File: config.mk
export PLATFORM = ihp-sg13g2
export DESIGN_NAME = thermal_fan_ctrl_flat
export DESIGN_NICKNAME = d
export VERILOG_FILES = /design/src/rtl/thermal_fan_ctrl_if.sv /design/src/rtl/thermal_fan_ctrl.sv /design/src/flat_wrapper.sv
export SDC_FILE = /design/constraint.sdc
export NUM_CORES = 1
export LEC_CHECK = 0
export BUFFER_PORTS_ARGS = -buffer_cell sg13g2_buf_4
export CAP_MARGIN = 20
export CORE_MARGIN = 25
export CORE_UTILIZATION = 55
export DETAILED_ROUTE_END_ITERATION = 10
export PLACE_DENSITY = 0.77
export SYNTH_ARGS = -nofsm -noshare
export SYNTH_HDL_FRONTEND = slang
export SYNTH_SLANG_ARGS = --single-unit
File: constraint.sdc
create_clock -name CLK -period 3.6 [get_ports CLK]
set_input_delay 1.08 -clock CLK [delete_from_list [all_inputs] [get_ports CLK]]
set_output_delay 1.08 -clock CLK [all_outputs]
set_load 0.03 [all_outputs]
File: src/rtl/thermal_fan_ctrl_if.sv
// Purpose: groups the thermal manager's sensor/scheduler-facing signals into one bundle.
// Latency: none; this is wiring only.
// Backpressure: none; every signal is a level, sampled on each rising clock edge.
interface thermal_fan_ctrl_if #(
    parameter int TEMP_W = 7,
    parameter int FAN_W  = 3
);
    logic [TEMP_W-1:0] temperature;
    logic              req_in_use;
    logic              alarm_clr;
    logic              in_use;
    logic [FAN_W-1:0]  fan_speed;
    logic              throttle;
    logic              overtemp_alarm;

    // Environment side: scheduler and sensors drive the inputs and observe the outputs
    modport master (
        output temperature, req_in_use, alarm_clr,
        input  in_use, fan_speed, throttle, overtemp_alarm
    );

    // Controller side
    modport slave (
        input  temperature, req_in_use, alarm_clr,
        output in_use, fan_speed, throttle, overtemp_alarm
    );
endinterface

File: src/rtl/thermal_fan_ctrl.sv
// Purpose: samples temperature periodically and drives a ramped, hysteretic fan level; gates compute grant (throttle/shutdown).
// Latency: grant is 1 cycle after req_in_use; state and target update 1 cycle after each sample tick.
// Backpressure: none; req_in_use is gated (duty-cycled or blocked), never stalled.
module thermal_fan_ctrl #(
    parameter int TEMP_W        = 7,
    parameter int FAN_W         = 3,
    parameter int SAMPLE_PERIOD = 16,
    parameter int RAMP_DELAY    = 8,
    parameter int T_LOW         = 50,
    parameter int T_HIGH        = 70,
    parameter int T_CRIT        = 90,
    parameter int HYST          = 4
) (
    input  logic              CLK,
    input  logic              RST,
    thermal_fan_ctrl_if.slave tf
);
    localparam int FAN_MAX = (2**FAN_W) - 1;
    localparam int SCNT_W  = (SAMPLE_PERIOD > 1) ? $clog2(SAMPLE_PERIOD) : 1;
    localparam int RCNT_W  = $clog2(RAMP_DELAY + 1);
    localparam int TW1     = TEMP_W + 1;

    localparam logic [TEMP_W-1:0] T_LOW_V     = TEMP_W'(T_LOW);
    localparam logic [TEMP_W-1:0] T_HIGH_V    = TEMP_W'(T_HIGH);
    localparam logic [TEMP_W-1:0] T_CRIT_V    = TEMP_W'(T_CRIT);
    localparam logic [TEMP_W-1:0] T_EXIT_V    = TEMP_W'(T_HIGH - HYST);
    localparam logic [FAN_W-1:0]  FAN_MAX_V   = FAN_W'(FAN_MAX);
    localparam logic [SCNT_W-1:0] SAMPLE_LAST = SCNT_W'(SAMPLE_PERIOD - 1);
    localparam logic [RCNT_W-1:0] RAMP_FULL   = RCNT_W'(RAMP_DELAY);

    typedef enum logic [1:0] {
        NORMAL   = 2'd0,
        THROTTLE = 2'd1,
        SHUTDOWN = 2'd2
    } state_t;

    state_t            state;
    state_t            next_state;
    logic [SCNT_W-1:0] sample_cnt;
    logic              tick;
    logic              eval;
    logic              phase;
    logic [TEMP_W-1:0] temp_q;
    logic [FAN_W-1:0]  target;
    logic [FAN_W-1:0]  fan_q;
    logic [RCNT_W-1:0] ramp_cnt;
    logic              dec_pend;
    logic              in_use_q;
    logic              throttle_q;
    logic              alarm_q;

    logic [TW1-1:0]    excess;
    logic [TW1-1:0]    level;
    logic [FAN_W-1:0]  raw_target;
    logic [FAN_W-1:0]  cand_target;

    assign tick = (sample_cnt == SAMPLE_LAST);

    // Sample window: free-running counter, temperature capture and throttle duty phase
    always_ff @(posedge CLK) begin
        if (RST) begin
            sample_cnt <= '0;
            temp_q     <= '0;
            phase      <= 1'b0;
            eval       <= 1'b0;
        end else begin
            sample_cnt <= tick ? '0 : sample_cnt + 1'b1;
            eval       <= tick;
            if (tick) begin
                temp_q <= tf.temperature;
                phase  <= ~phase;
            end
        end
    end

    // Transition function: temperature thresholds only act on the cycle after a sample,
    // while a shutdown release request is honoured on any cycle
    always_comb begin
        next_state = state;
        case (state)
            NORMAL: begin
                if (eval) begin
                    if (temp_q >= T_CRIT_V)      next_state = SHUTDOWN;
                    else if (temp_q >= T_HIGH_V) next_state = THROTTLE;
                end
            end
            THROTTLE: begin
                if (eval) begin
                    if (temp_q >= T_CRIT_V)       next_state = SHUTDOWN;
                    else if (temp_q <= T_EXIT_V)  next_state = NORMAL;
                end
            end
            SHUTDOWN: begin
                if (tf.alarm_clr && (temp_q < T_LOW_V)) next_state = NORMAL;
            end
            default: next_state = NORMAL;
        endcase
    end

    // Fan target from the held sample: one level per 4 degrees above T_LOW, pinned to max when throttling
    always_comb begin
        excess     = {1'b0, temp_q} - TW1'(T_LOW);
        level      = (excess >> 2) + 1'b1;
        raw_target = '0;
        if (temp_q >= T_LOW_V) begin
            if (level > TW1'(FAN_MAX)) raw_target = FAN_MAX_V;
            else                       raw_target = level[FAN_W-1:0];
        end
        cand_target = (next_state != NORMAL) ? FAN_MAX_V : raw_target;
    end

    // FSM with registered grant and status flags, all following the next state
    always_ff @(posedge CLK) begin
        if (RST) begin
            state      <= NORMAL;
            in_use_q   <= 1'b0;
            throttle_q <= 1'b0;
            alarm_q    <= 1'b0;
        end else begin
            state      <= next_state;
            throttle_q <= (next_state != NORMAL);
            alarm_q    <= (next_state == SHUTDOWN);
            case (next_state)
                NORMAL:   in_use_q <= tf.req_in_use;
                THROTTLE: in_use_q <= tf.req_in_use & phase;
                default:  in_use_q <= 1'b0;
            endcase
        end
    end

    // Target acceptance (decreases need two consecutive lower samples) and rate-limited fan ramp
    always_ff @(posedge CLK) begin
        if (RST) begin
            target   <= '0;
            dec_pend <= 1'b0;
            ramp_cnt <= '0;
            fan_q    <= '0;
        end else begin
            if (eval) begin
                if (cand_target < fan_q) begin
                    if (dec_pend) begin
                        target   <= cand_target;
                        dec_pend <= 1'b0;
                    end else begin
                        dec_pend <= 1'b1;
                    end
                end else begin
                    target   <= cand_target;
                    dec_pend <= 1'b0;
                end
            end
            // The step compares against the target held before this edge, so a freshly
            // accepted target only steers steps from the following cycle onwards
            if ((ramp_cnt == RAMP_FULL) && (fan_q != target)) begin
                fan_q    <= (target > fan_q) ? fan_q + 1'b1 : fan_q - 1'b1;
                ramp_cnt <= '0;
            end else if (ramp_cnt != RAMP_FULL) begin
                ramp_cnt <= ramp_cnt + 1'b1;
            end
        end
    end

    assign tf.in_use         = in_use_q;
    assign tf.fan_speed      = fan_q;
    assign tf.throttle       = throttle_q;
    assign tf.overtemp_alarm = alarm_q;
endmodule

File: src/flat_wrapper.sv
// flat-port wrapper written by rule: the top's interface ports become plain ports
module thermal_fan_ctrl_flat 
#(
    parameter int TEMP_W        = 7,
    parameter int FAN_W         = 3,
    parameter int SAMPLE_PERIOD = 16,
    parameter int RAMP_DELAY    = 8,
    parameter int T_LOW         = 50,
    parameter int T_HIGH        = 70,
    parameter int T_CRIT        = 90,
    parameter int HYST          = 4
)
  (CLK, RST, tf_temperature, tf_req_in_use, tf_alarm_clr, tf_in_use, tf_fan_speed, tf_throttle, tf_overtemp_alarm);
  thermal_fan_ctrl_if #(.TEMP_W(TEMP_W), .FAN_W(FAN_W)) tf_i ();
  input  logic CLK;
  input  logic RST;
  input wire logic [$bits(tf_i.temperature)-1:0] tf_temperature;
  input wire logic [$bits(tf_i.req_in_use)-1:0] tf_req_in_use;
  input wire logic [$bits(tf_i.alarm_clr)-1:0] tf_alarm_clr;
  output wire logic [$bits(tf_i.in_use)-1:0] tf_in_use;
  output wire logic [$bits(tf_i.fan_speed)-1:0] tf_fan_speed;
  output wire logic [$bits(tf_i.throttle)-1:0] tf_throttle;
  output wire logic [$bits(tf_i.overtemp_alarm)-1:0] tf_overtemp_alarm;
  assign tf_i.temperature = tf_temperature;
  assign tf_i.req_in_use = tf_req_in_use;
  assign tf_i.alarm_clr = tf_alarm_clr;
  assign tf_in_use = tf_i.in_use;
  assign tf_fan_speed = tf_i.fan_speed;
  assign tf_throttle = tf_i.throttle;
  assign tf_overtemp_alarm = tf_i.overtemp_alarm;
  thermal_fan_ctrl #(.TEMP_W(TEMP_W), .FAN_W(FAN_W), .SAMPLE_PERIOD(SAMPLE_PERIOD), .RAMP_DELAY(RAMP_DELAY), .T_LOW(T_LOW), .T_HIGH(T_HIGH), .T_CRIT(T_CRIT), .HYST(HYST)) u_core (.CLK(CLK), .RST(RST), .tf(tf_i));
endmodule
==> reports/metrics.csv, run 1 <==
stage;metric;value;unit
sta;fanout_violations;0;
setup_path;r2r-end;u_core.target[2];
logic_synthesis;ys_ff_latch;28;
route;dr_wl_metal4;139;microns
logic_synthesis;syn_avg_cell_area;15.30;sq um
die;dieHeight;123.6;microns
die;start_util;56.93;%
route;vias;1410;
die;dieArea;0.01529;sq mm
sta;finClkSkew;0.003488;ns
logic_synthesis;synth_ff_type;dfrbpq_1;
cells_and_area;design_area;0.003444;sq mm
route;drtPass1Iterations;4;
sta;max_slew_margin;87.40;%
sta;fin_tns_setup;0;ns
cells_and_area;drive_gt1_share;9.504;%
clock_tree;root_buffer;buf_4;
route;totalWireLength;4864;microns
flow_run;drv_cap;0;
power;p_clk_share;20.1;%
logic_synthesis;synthTopCellsByCount;28 x dfrbpq_1, 22 x nand2_1, 21 x nor2_1, 20 x a21oi_1, 13 x inv_1;
logic_synthesis;yosysMostFrequentCell;dfrbpq_1;
cells_and_area;nFillCells;273;
clock_tree;cts_sinks;28;
clock_tree;cts-resized-gates;0;
power;pwr-share-seq;76.0;%
die;ios;17;
logic_synthesis;syn_area;0.002983;sq mm
clock_tree;cts_tree;done;
clock_tree;clk_pin_slew;0.05;ns
global_routing;grt_use_total;4.552;%
route;antenna_left;0;
die;rows;19;
clock_tree;clock_latency;0.19;ns
place;io_buffers;16;
setup_path;end_kind;flop;
route;viasPerCell;5.826;
sta;finalHoldViolCount;0;
clock_tree;cts_setup_buffers;0;
sta;layout_min_cycle_time;1.851;ns
die;taps;0;
sta;fmax;0.5401;GHz
route;dr_wl_metal3;1969;microns
die;die_w;123.6;microns
min_path;min_path_cells;2;
route;wl_metal2;2754;microns
cells_and_area;utilization;65.72;%
logic_synthesis;seq_area_frac_synth;45.99;%
setup_path;path_class;input pin to flop;
route;route.detailed.drc;0;
place;place_congestion;0.4436;
logic_synthesis;synth_compound_area_share;16.36;%
die;core-area;0.005240;sq mm
min_path;min_to;u_core.temp_q[1];
power;powerDensity;164.2;mW/mm^2
logic_synthesis;yosysTopAreaCell;dfrbpq_1;
cells_and_area;fin_nets;255;
logic_synthesis;synth-xor-area-share;4.866;%
power;peakVddDrop;3101;uV
power;p_switching;77.54;uW
logic_synthesis;netlist-cell-type-count;28;
route;drt_first_iter_violations;133;
clock_tree;numCtsBuffers;5;
power;cellLeakagePower;0.1269;uW
global_routing;grt_pass1_vias;1428;
min_path;hold_class;flop to flop;
min_path;holdCritStartpoint;u_core.temp_q[1];
setup_path;r2r_start;u_core.temp_q[2];
cells_and_area;multi_input_area;0.001450;sq mm
sta;worst_pin_slew;0.3161;ns
clock_tree;cts.htree.levels;2;
global_routing;grt-ovfl-total;0;
setup_path;critical_path_arrival;1.93;ns
power;swShare;13.71;%
clock_tree;clockBufferDepth;2;
place;hpwl;3882;microns
setup_path;cp_data_required_time;3.68;ns
cells_and_area;regArea;0.001372;sq mm
route;wl_per_cell;20.10;microns
logic_synthesis;synth_comb_area_leader;simple AND/OR/NAND/NOR gates;
sta;report.final.slew_viol_count;0;
setup_path;path_max_fanout;4;
logic_synthesis;synth_area_leaders;dfrbpq_1 46%, a21oi_1 6.1%, nand2_1 5.4%;
setup_path;reg2reg_depth;7;
logic_synthesis;synth_cells;195;
logic_synthesis;synth_top_area_share;45.99;%
logic_synthesis;ys_warn_count;1;
setup_path;ff2ff_setup_slack;2.10;ns
setup_path;critical_path.startpoint_type;input pin;
sta;final-setup-viol-count;0;
global_routing;grt_pass1_wl;8229;microns
clock_tree;ctsHoldBuffers;0;
place;place_area;0.003371;sq mm
global_routing;antenna_found_initial;0;
sta;grt_setup_unrepaired;no;
logic_synthesis;muxShareOfSynthArea;0;%
power;internal_power;487.9;uW
global_routing;grt_max_degree;9;
logic_synthesis;yosys.area_share.simple;27.37;%
cells_and_area;syn2layout_area_growth;15.45;%
sta;fin_crit_sh;51.43;%
cells_and_area;n_antenna_cell;0;
outcome;status;complete, no violations;
power;power_frac_comb;3.8;%
flip-flops by register name, summed over array words and instances, names as in the netlist:
signal / flops
u_core.tf.overtemp_alarm: 1
u_core.sample_cnt: 4
u_core.ramp_cnt: 4
u_core.temp_q: 7
u_core.tf.in_use: 1
u_core.tf.fan_speed: 3
u_core.tf.throttle: 1
u_core.state: 1
u_core.dec_pend: 1
u_core.target: 3
u_core.phase: 1
u_core.eval: 1
metrics by stage:
stage	setup WS (ns)	std cells	power (uW)	hold WS, ns
after floorplan	1.724	222	447.4	0.2704
after global placement	1.583	237	456.1	0.2847
after detailed placement	1.553	237	457.1	0.2951
after CTS	1.761	242	568.5	0.3091
after global routing	1.690	242	581.9	0.3290
final	1.749	242	565.5	0.3073
cells in the final DEF (no fill, tap or decap):
master	instances
nand3_1	3
nand3b_1	3
dfrbpq_1	28
inv_1	13
xor2_1	2
or3_1	2
nor2_1	21
and3_1	3
a21o_1	4
and2_1	4
nand2_1	22
a21oi_1	20
nor3_1	2
a21oi_2	1
nor4_2	1
buf_4	21
xnor2_1	8
nand2b_1	5
nor4_1	3
a22oi_1	1
nor2b_1	10
o21ai_1	11
a221oi_1	9
buf_1	6
or2_1	4
and4_1	5
tiehi	28
nand4_1	2
layout make-up:
class	count	area share [%]
tie	28	5.901
sequential	28	39.83
inverter	13	2.055
multi-input combinational	146	42.10
timing repair buffer	22	8.008
clock buffer	5	2.107
power groups by stage:
stage / Combinational [uW] / Sequential [uW] / Clock, uW
finish: 21.6 / 430 / 114
global route: 24.5 / 430 / 128
CTS: 21.6 / 430 / 117
detailed placement: 21.2 / 436 / 0
global placement: 20.6 / 436 / 0
floorplan: 11.9 / 436 / 0
worst max-delay path: stages:
cell      delay, ns
buf_4          0.06
nand2b_1       0.06
a21o_1         0.14
a22oi_1        0.14
nor2b_1        0.20
and4_1         0.20
nor4_2         0.04
worst max-delay path by stage:
stage	startpoint	to	cells after the start
2_1_floorplan	tf_alarm_clr	u_core.target[2]	6
3_3_place_gp	tf_alarm_clr	u_core.target[2]	7
3_5_place_dp	tf_alarm_clr	u_core.target[2]	7
4_1_cts	tf_alarm_clr	u_core.target[2]	7
5_1_grt	tf_alarm_clr	u_core.target[2]	7
6_report	tf_alarm_clr	u_core.target[2]	7
cells by family after synthesis:
family	Yosys count
flip-flops	28
AO/OA/AOI/OAI	46
other	1
buffers and inverters	20
XOR/XNOR	10
AND/OR/NAND/NOR	90
routing by layer:
metal   vias up  GRT usage [%]  part of all wire [%]
Metal1      761              -                     -
Metal5        -              0                     0
Metal4        0              0                   2.9
Metal2      615          12.26                    57
Metal3       34          6.610                    40
Power figures use the tool's default switching activity.
==> inputs of run 2 (changes only) <==
--- a/config.mk
+++ b/config.mk
@@ -8,7 +8,7 @@
 export BUFFER_PORTS_ARGS = -buffer_cell sg13g2_buf_4
 export CAP_MARGIN = 20
 export CORE_MARGIN = 25
-export CORE_UTILIZATION = 55
+export CORE_UTILIZATION = 53
 export DETAILED_ROUTE_END_ITERATION = 10
 export PLACE_DENSITY = 0.77
 export SYNTH_ARGS = -nofsm -noshare
==> constraint.sdc (replaced) <==
create_clock -name CLK -period 1.54 [get_ports CLK]
set_input_delay 0.462 -clock CLK [delete_from_list [all_inputs] [get_ports CLK]]
set_output_delay 0.462 -clock CLK [all_outputs]
set_load 0.03 [all_outputs]
==> run 2 against run 1 <==
Effect of this change: sequential cell count unchanged; highest routed layer unchanged; clock power increased by 130%; setup slack worse by 1.6 ns; routed wire length up 1.0%; largest power group unchanged; combinational power grew 130%.
==> reports/metrics.csv, run 2 (same netlist as run 1, synthesis figures left out) <==
stage;metric;value;unit;change
cells_and_area;final_cell_mix;28 x tiehi, 27 x dfrbpq_1, 22 x nand2_1;;was 28 x dfrbpq_1, 28 x tiehi, 22 x nand2_1
setup_path;cp_slowest_cell;a221oi_1;;was nor2b_1
clock_tree;clk_pin_slew;0.05;ns;about the same
setup_path;path_max_fanout;8;;was 4
die;dieHeight;125.0;microns;was 123.6 microns
min_path;holdCritStartpoint;u_core.sample_cnt[0];;was u_core.temp_q[1]
sta;finalHoldViolCount;0;;unchanged
place;io_buffers;16;;unchanged
setup_path;end_kind;flop;;unchanged
global_routing;grt_use_total;4.481;%;was 4.552%
sta;grt_setup_unrepaired;no;;unchanged
power;peakVddDrop;4340;uV;was 3101 uV
die;core-area;0.005343;sq mm;was 0.005240 sq mm
route;antenna_left;0;;unchanged
global_routing;grt_max_degree;9;;unchanged
place;hpwl;3840;microns;was 3882 microns
setup_path;startpoint;u_core.temp_q[4];;was tf_alarm_clr
global_routing;grt_pass1_wl;8143;microns;was 8229 microns
sta;final-setup-viol-count;0;;unchanged
sta;holdWs;0.3040;ns;was 0.3073 ns
clock_tree;cts.htree.levels;2;;unchanged
cells_and_area;n_antenna_cell;0;;unchanged
sta;report.final.slew_viol_count;0;;unchanged
setup_path;slowest_delay;0.30;ns;was 0.20 ns
clock_tree;root_buffer;buf_4;;unchanged
clock_tree;clock_latency;0.19;ns;about the same
die;rows;19;;unchanged
route;drtPass1Iterations;4;;unchanged
sta;layout_min_cycle_time;1.421;ns;
outcome;status;complete, no violations;;unchanged
min_path;min_path_cells;1;;was 2
cells_and_area;utilization;65.47;%;was 65.72%
clock_tree;cts_tree;done;;unchanged
sta;max_slew_margin;86.89;%;was 87.40%
clock_tree;numCtsBuffers;5;;unchanged
route;vias;1437;;was 1,410
min_path;min_to;u_core.sample_cnt[0];;was u_core.temp_q[1]
place;dp.cells;239;;was 237
route;totalWireLength;4915;microns;was 4864 microns
route;drt_first_iter_violations;70;;was 133
cells_and_area;fin_nets;262;;was 255
setup_path;r2r-end;u_core.target[2];;unchanged
setup_path;critical_path.startpoint_type;flop;;was input pin
global_routing;grt_pass1_vias;1420;;was 1,428
sta;fanout_violations;0;;unchanged
sta;fin_tns_setup;0;ns;unchanged
die;dieArea;0.01563;sq mm;was 0.01529 sq mm
cells_and_area;drive_gt1_share;10.04;%;was 9.504%
cells_and_area;syn2layout_area_growth;17.27;%;was 15.45%
die;start_util;55.82;%;was 56.93%
sta;fin_crit_sh;92.28;%;
die;taps;0;;unchanged
global_routing;antenna_found_initial;0;;unchanged
route;viasPerCell;5.771;;was 5.826
global_routing;grt-ovfl-total;0;;unchanged
clock_tree;clockBufferDepth;2;;unchanged
sta;worst_pin_slew;0.3287;ns;was 0.3161 ns
power;cellLeakagePower;0.1251;uW;was 0.1269 uW
sta;fmax;0.7037;GHz;
setup_path;critical_path_arrival;1.48;ns;was 1.93 ns
setup_path;ff2ff_setup_slack;0.12;ns;was 2.10 ns
min_path;hold_class;flop to flop;;unchanged
cells_and_area;final_cells;249;;was 242
cells_and_area;regMostFlops;u_core.temp_q;;unchanged
setup_path;r2r_start;u_core.temp_q[4];;was u_core.temp_q[2]
flow_run;drv_cap;0;;unchanged
power;powerDensity;377.0;mW/mm^2;was 164.2 mW/mm^2
route;wl_per_cell;19.74;microns;was 20.10 microns
setup_path;path_class;flop to flop;;was input pin to flop
setup_path;worstPathCellList;o21ai_1 > a221oi_1 > and2_1 > a221oi_1 > a221oi_1 > nor4_2;;was buf_4 > nand2b_1 > a21o_1 > a22oi_1 > nor2b_1 > and4_1 > nor4_2
sta;finClkSkew;0.003642;ns;was 0.003488 ns
place;place_congestion;0.4754;;was 0.4436
clock_tree;cts_sinks;28;;unchanged
die;die_w;125.0;microns;was 123.6 microns
cells_and_area;final_common_cell;tiehi;;
setup_path;reg2reg_depth;6;;was 7
cells_and_area;largest_reg_flops;7;;unchanged
setup_path;cp_data_required_time;1.60;ns;was 3.68 ns
cells_and_area;reg.largest.list;u_core.temp_q (7), u_core.ramp_cnt (4), u_core.sample_cnt (4);;unchanged
power;finalPower;1319;uW;was 565.5 uW
setup_path;cp_common_cell;a221oi_1;;
route;route.detailed.drc;0;;unchanged
die;ios;17;;unchanged
clock_tree;ctsHoldBuffers;0;;unchanged
-- run 2: changes by cell type in the layout (fill, tap and decap cells not counted) --
cell and change:
dfrbpq_2 +1, dfrbpq_1 -1, buf_2 +1, buf_1 +6
-- run 2: per-layer routing --
layer / global-route usage [%] / vias up / routed length, microns
Metal2: 11.53 / 612 / 2686
Metal1: - / 779 / -
Metal4: 0 / 0 / 199
Metal3: 6.926 / 46 / 2029
Metal5: 0 / - / 0
-- run 2: area by class of cell --
| type | count | area, sq um |
|---|---|---|
| Fill cell | 294 | 1845 |
| Multi-Input combinational cell | 146 | 1450 |
| Sequential cell | 28 | 1374 |
| Timing Repair Buffer | 29 | 328.4 |
| Tie cell | 28 | 203.2 |
| Clock buffer | 5 | 72.58 |
| Inverter | 13 | 70.76 |
-- run 2: stage by stage --
| stage | area [sq um] | setup slack, ns |
|---|---|---|
| after CTS | 3458 | 0.1389 |
| after global routing | 3498 | 0.0009818 |
| after detailed placement | 3386 | 0.1054 |
| final | 3498 | 0.1189 |
| after global placement | 3386 | 0.1451 |
| after floorplan | 3179 | 0.2819 |
-- run 2: critical path: cells and delay by family, from the launching register on --
| family | cells | cell delay, ns |
|---|---|---|
| and+or+nand+nor | 2 | 0.26 |
| AOI/OAI and AO/OA | 4 | 0.78 |
| DFF | 1 | 0.25 |
-- run 2: what timing repair did --
action                                  4_1_cts  5_1_grt
endpoints found under the setup margin        0        1
gates resized for setup                       0        1
setup buffers                                 0        5
-- run 2: worst max-delay path by stage --
stage | endpoint | slack [ns] | cells after the start
finish | u_core.target[2] | 0.12 | 6
global route | u_core.target[2] | 0.001 | 6
CTS | u_core.target[2] | 0.14 | 6
detailed placement | u_core.target[1] | 0.11 | 7
global placement | u_core.target[2] | 0.15 | 7
floorplan | u_core.target[2] | 0.28 | 6
-- run 2: power by group --
| group | switching (uW) | internal (uW) |
|---|---|---|
| logic | 25.9 | 24.0 |
| registers | 8.60 | 997 |
| clock network | 143 | 120 |
| total | 178 | 1140 |
==> inputs of run 3 (changes only) <==
--- a/config.mk
+++ b/config.mk
@@ -5,12 +5,13 @@
 export SDC_FILE = /design/constraint.sdc
 export NUM_CORES = 1
 export LEC_CHECK = 0
-export BUFFER_PORTS_ARGS = -buffer_cell sg13g2_buf_4
+export ABC_AREA = 1
 export CAP_MARGIN = 20
 export CORE_MARGIN = 25
-export CORE_UTILIZATION = 53
+export CORE_UTILIZATION = 55
 export DETAILED_ROUTE_END_ITERATION = 10
-export PLACE_DENSITY = 0.77
+export DONT_BUFFER_PORTS = 1
+export PLACE_DENSITY = 0.81
 export SYNTH_ARGS = -nofsm -noshare
 export SYNTH_HDL_FRONTEND = slang
 export SYNTH_SLANG_ARGS = --single-unit
==> run 3 against run 2 <==
Effect of this change: non-clock buffer count fell by 15; setup slack got worse by 0.028 ns; die area fell by 6.8%; combinational power fell by 47%; clock-buffer cell count did not move; routed wire length fell by 19%; largest power group unchanged; highest routed layer unchanged.
==> reports/metrics.csv, run 3 <==
stage;metric;value;unit;change
min_path;min_to;u_core.sample_cnt[0];;unchanged
clock_tree;clk_pin_slew;0.05;ns;about the same
logic_synthesis;ys_warn_count;1;;unchanged
clock_tree;cts_sinks;28;;unchanged
sta;fin_crit_sh;94.10;%;was 92.28%
setup_path;path_class;flop to flop;;unchanged
route;vias;1216;;was 1,437
die;start_util;57.61;%;was 55.82%
place;place_congestion;0.4853;;was 0.4754
setup_path;r2r-end;u_core.target[2];;unchanged
sta;report.final.slew_viol_count;0;;unchanged
outcome;status;complete, no violations;;unchanged
setup_path;ff2ff_setup_slack;0.09;ns;was 0.12 ns
place;io_buffers;0;;was 16
min_path;min_path_cells;1;;unchanged
setup_path;critical_path_arrival;1.53;ns;was 1.48 ns
cells_and_area;multi_input_area;0.001168;sq mm;was 0.001450 sq mm
global_routing;grt-ovfl-total;0;;unchanged
sta;grt_setup_unrepaired;yes;;was no
route;viasPerCell;5.174;;was 5.771
place;hpwl;3081;microns;was 3840 microns
cells_and_area;syn2layout_area_growth;12.88;%;was 17.27%
sta;worst_pin_slew;0.2097;ns;was 0.3287 ns
clock_tree;numCtsBuffers;5;;unchanged
cells_and_area;final_common_cell;inv_1;;was tiehi
die;dieArea;0.01456;sq mm;was 0.01563 sq mm
setup_path;path_max_fanout;5;;was 8
route;drt_first_iter_violations;42;;was 70
sta;max_slew_margin;91.64;%;was 86.89%
route;drtPass1Iterations;4;;unchanged
cells_and_area;final_cell_mix;29 x inv_1, 28 x tiehi, 27 x nand2_1;;was 28 x tiehi, 27 x dfrbpq_1, 22 x nand2_1
sta;layout_min_cycle_time;1.449;ns;was 1.421 ns
cells_and_area;reg.largest.list;u_core.temp_q (7), u_core.ramp_cnt (4), u_core.sample_cnt (4);;unchanged
logic_synthesis;seq_area_frac_synth;49.94;%;was 45.99%
global_routing;grt_max_degree;13;;was 9
clock_tree;cts_tree;done;;unchanged
cells_and_area;largest_reg_flops;7;;unchanged
sta;final-setup-viol-count;0;;unchanged
sta;finalHoldViolCount;0;;unchanged
min_path;hold_class;flop to flop;;unchanged
flow_run;drv_cap;0;;unchanged
power;powerDensity;417.0;mW/mm^2;was 377.0 mW/mm^2
cells_and_area;n_antenna_cell;0;;unchanged
die;taps;0;;unchanged
setup_path;cp_data_required_time;1.62;ns;was 1.60 ns
logic_synthesis;synth_cells;192;;was 195
global_routing;grt_use_total;4.146;%;was 4.481%
route;wl_per_cell;16.90;microns;was 19.74 microns
logic_synthesis;yosysMostFrequentCell;nand2_1;;was dfrbpq_1
cells_and_area;design_area;0.003101;sq mm;was 0.003498 sq mm
cells_and_area;regMostFlops;u_core.temp_q;;unchanged
sta;finClkSkew;0.003898;ns;was 0.003642 ns
power;peakVddDrop;3966;uV;was 4340 uV
clock_tree;clock_latency;0.19;ns;about the same
logic_synthesis;yosysTopAreaCell;dfrbpq_1;;unchanged
logic_synthesis;syn_area;0.002747;sq mm;was 0.002983 sq mm
sta;fmax;0.6901;GHz;was 0.7037 GHz
die;die_w;120.7;microns;was 125.0 microns
cells_and_area;fin_nets;248;;was 262
logic_synthesis;netlist-cell-type-count;23;;was 28
die;dieHeight;120.7;microns;was 125.0 microns
setup_path;end_kind;flop;;unchanged
route;antenna_left;0;;unchanged
clock_tree;root_buffer;buf_4;;unchanged
place;place_area;0.002948;sq mm;was 0.003386 sq mm
sta;fanout_violations;0;;unchanged
cells_and_area;nFillCells;248;;was 294
clock_tree;cts.htree.levels;2;;unchanged
logic_synthesis;synth_ff_type;dfrbpq_1;;unchanged
logic_synthesis;ys_ff_latch;28;;unchanged
min_path;holdCritStartpoint;u_core.sample_cnt[0];;unchanged
power;finalPower;1293;uW;was 1319 uW
sta;holdWs;0.2710;ns;was 0.3040 ns
route;route.detailed.drc;0;;unchanged
setup_path;r2r_start;u_core.temp_q[2];;was u_core.temp_q[4]
global_routing;antenna_found_initial;0;;unchanged
global_routing;grt_pass1_wl;6674;microns;was 8143 microns
logic_synthesis;syn_avg_cell_area;14.31;sq um;was 15.30 sq um
logic_synthesis;synth_top_area_share;49.94;%;was 45.99%
die;core-area;0.004768;sq mm;was 0.005343 sq mm
cells_and_area;regArea;0.001379;sq mm;was 0.001374 sq mm
clock_tree;clockBufferDepth;2;;unchanged
global_routing;grt_pass1_vias;1193;;was 1,420
die;ios;17;;unchanged
die;rows;18;;was 19
cells_and_area;utilization;65.03;%;was 65.47%
route;totalWireLength;3972;microns;was 4915 microns
setup_path;critical_path.startpoint_type;flop;;unchanged
logic_synthesis;synth_area_leaders;dfrbpq_1 50%, nand2_1 7.9%, nor2_1 6.3%;;was dfrbpq_1 46%, a21oi_1 6.1%, nand2_1 5.4%
power;cellLeakagePower;0.1164;uW;was 0.1251 uW
logic_synthesis;synthTopCellsByCount;30 x nand2_1, 29 x inv_1, 28 x dfrbpq_1, 24 x nor2_1, 14 x nand3_1;;was 28 x dfrbpq_1, 22 x nand2_1, 21 x nor2_1, 20 x a21oi_1, 13 x inv_1
setup_path;reg2reg_depth;15;;was 6
cells_and_area;drive_gt1_share;10.64;%;was 10.04%
==> run 3: cell count changes in the layout (fill, tap and decap cells not counted), sizes merged, moves of 4 or more <==
cell	previous run	this run
inv	13	30
and2	4	0
nor3	2	10
nand3	3	14
xnor2	8	4
and4	5	0
a21oi	21	12
a21o	4	0
nor2	21	25
nor2b	10	6
a221oi	9	2
nor4	4	0
nand2	22	37
buf	34	19
==> run 3: layout make-up <==
class	count	share of cell area, %
Clock buffer	5	2.341
Multi-Input combinational cell	130	37.68
Inverter	30	5.676
Sequential cell	28	44.47
Timing Repair Buffer	14	3.277
Tie cell	28	6.554
==> run 3: worst max path at each step <==
stage / slack [ns] / endpoint / cells after the start / from
after floorplan: 0.21 / u_core.target[2] / 12 / tf_alarm_clr
after global placement: 0.12 / u_core.target[2] / 13 / u_core.temp_q[3]
after detailed placement: 0.08 / u_core.target[0] / 13 / u_core.temp_q[3]
after CTS: 0.07 / u_core.target[0] / 13 / u_core.temp_q[3]
after global routing: -0.09 / u_core.target[1] / 13 / u_core.temp_q[3]
final: 0.09 / u_core.target[2] / 15 / u_core.temp_q[2]
==> run 3: timing repair <==
| item | CTS | global route |
|---|---|---|
| setup buffers | 0 | 8 |
| gates resized for setup | 0 | 8 |
| hold buffers | 0 | 0 |
| setup endpoints to repair | 0 | 4 |
==> run 3: routing by layer <==
metal,vias up,wire length (microns),GRT usage (%)
Metal3,14,1721,6.561
Metal2,510,2215,10.48
Metal5,-,0,0
Metal1,692,-,-
Metal4,0,35,0
==> run 3: stage by stage <==
stage                     TNS [ns]  cells  setup slack, ns
after floorplan                  0    219           0.2088
after global placement           0    222           0.1220
after detailed placement         0    222          0.08475
after CTS                        0    227          0.06820
after global routing       -0.2965    235         -0.08512
final                            0    235          0.09093
==> run 3: cells by family (layout without fill, tap and decap cells) <==
| family | after synthesis | after routing | share of synthesized area (%) |
|---|---|---|---|
| AOI/OAI and AO/OA | 26 | 26 | 9.509 |
| and+or+nand+nor | 100 | 100 | 30.38 |
| xor gates and xnor gates | 4 | 4 | 2.114 |
| DFF | 28 | 28 | 49.94 |
| other | 1 | 28 | 0.2642 |
| buffers and inverters | 33 | 49 | 7.794 |
==> run 3: critical path, stage by stage, from the launching register on <==
cell,delay [ns]
dfrbpq_2,0.20
nor2_2,0.09
nand2_2,0.08
nand3_1,0.06
nand3_1,0.07
nand2_1,0.05
nand2_2,0.06
nand2_2,0.03
nand3_1,0.16
nor2b_1,0.12
nand2_1,0.07
nand3_1,0.06
nand2_2,0.09
nand2_2,0.06
nand2b_1,0.06
nor2b_1,0.07
==> run 3: report_power, final <==
group / internal [uW] / switching [uW]
Sequential: 997 / 5.95
Combinational: 7.32 / 19.3
Clock: 120 / 143
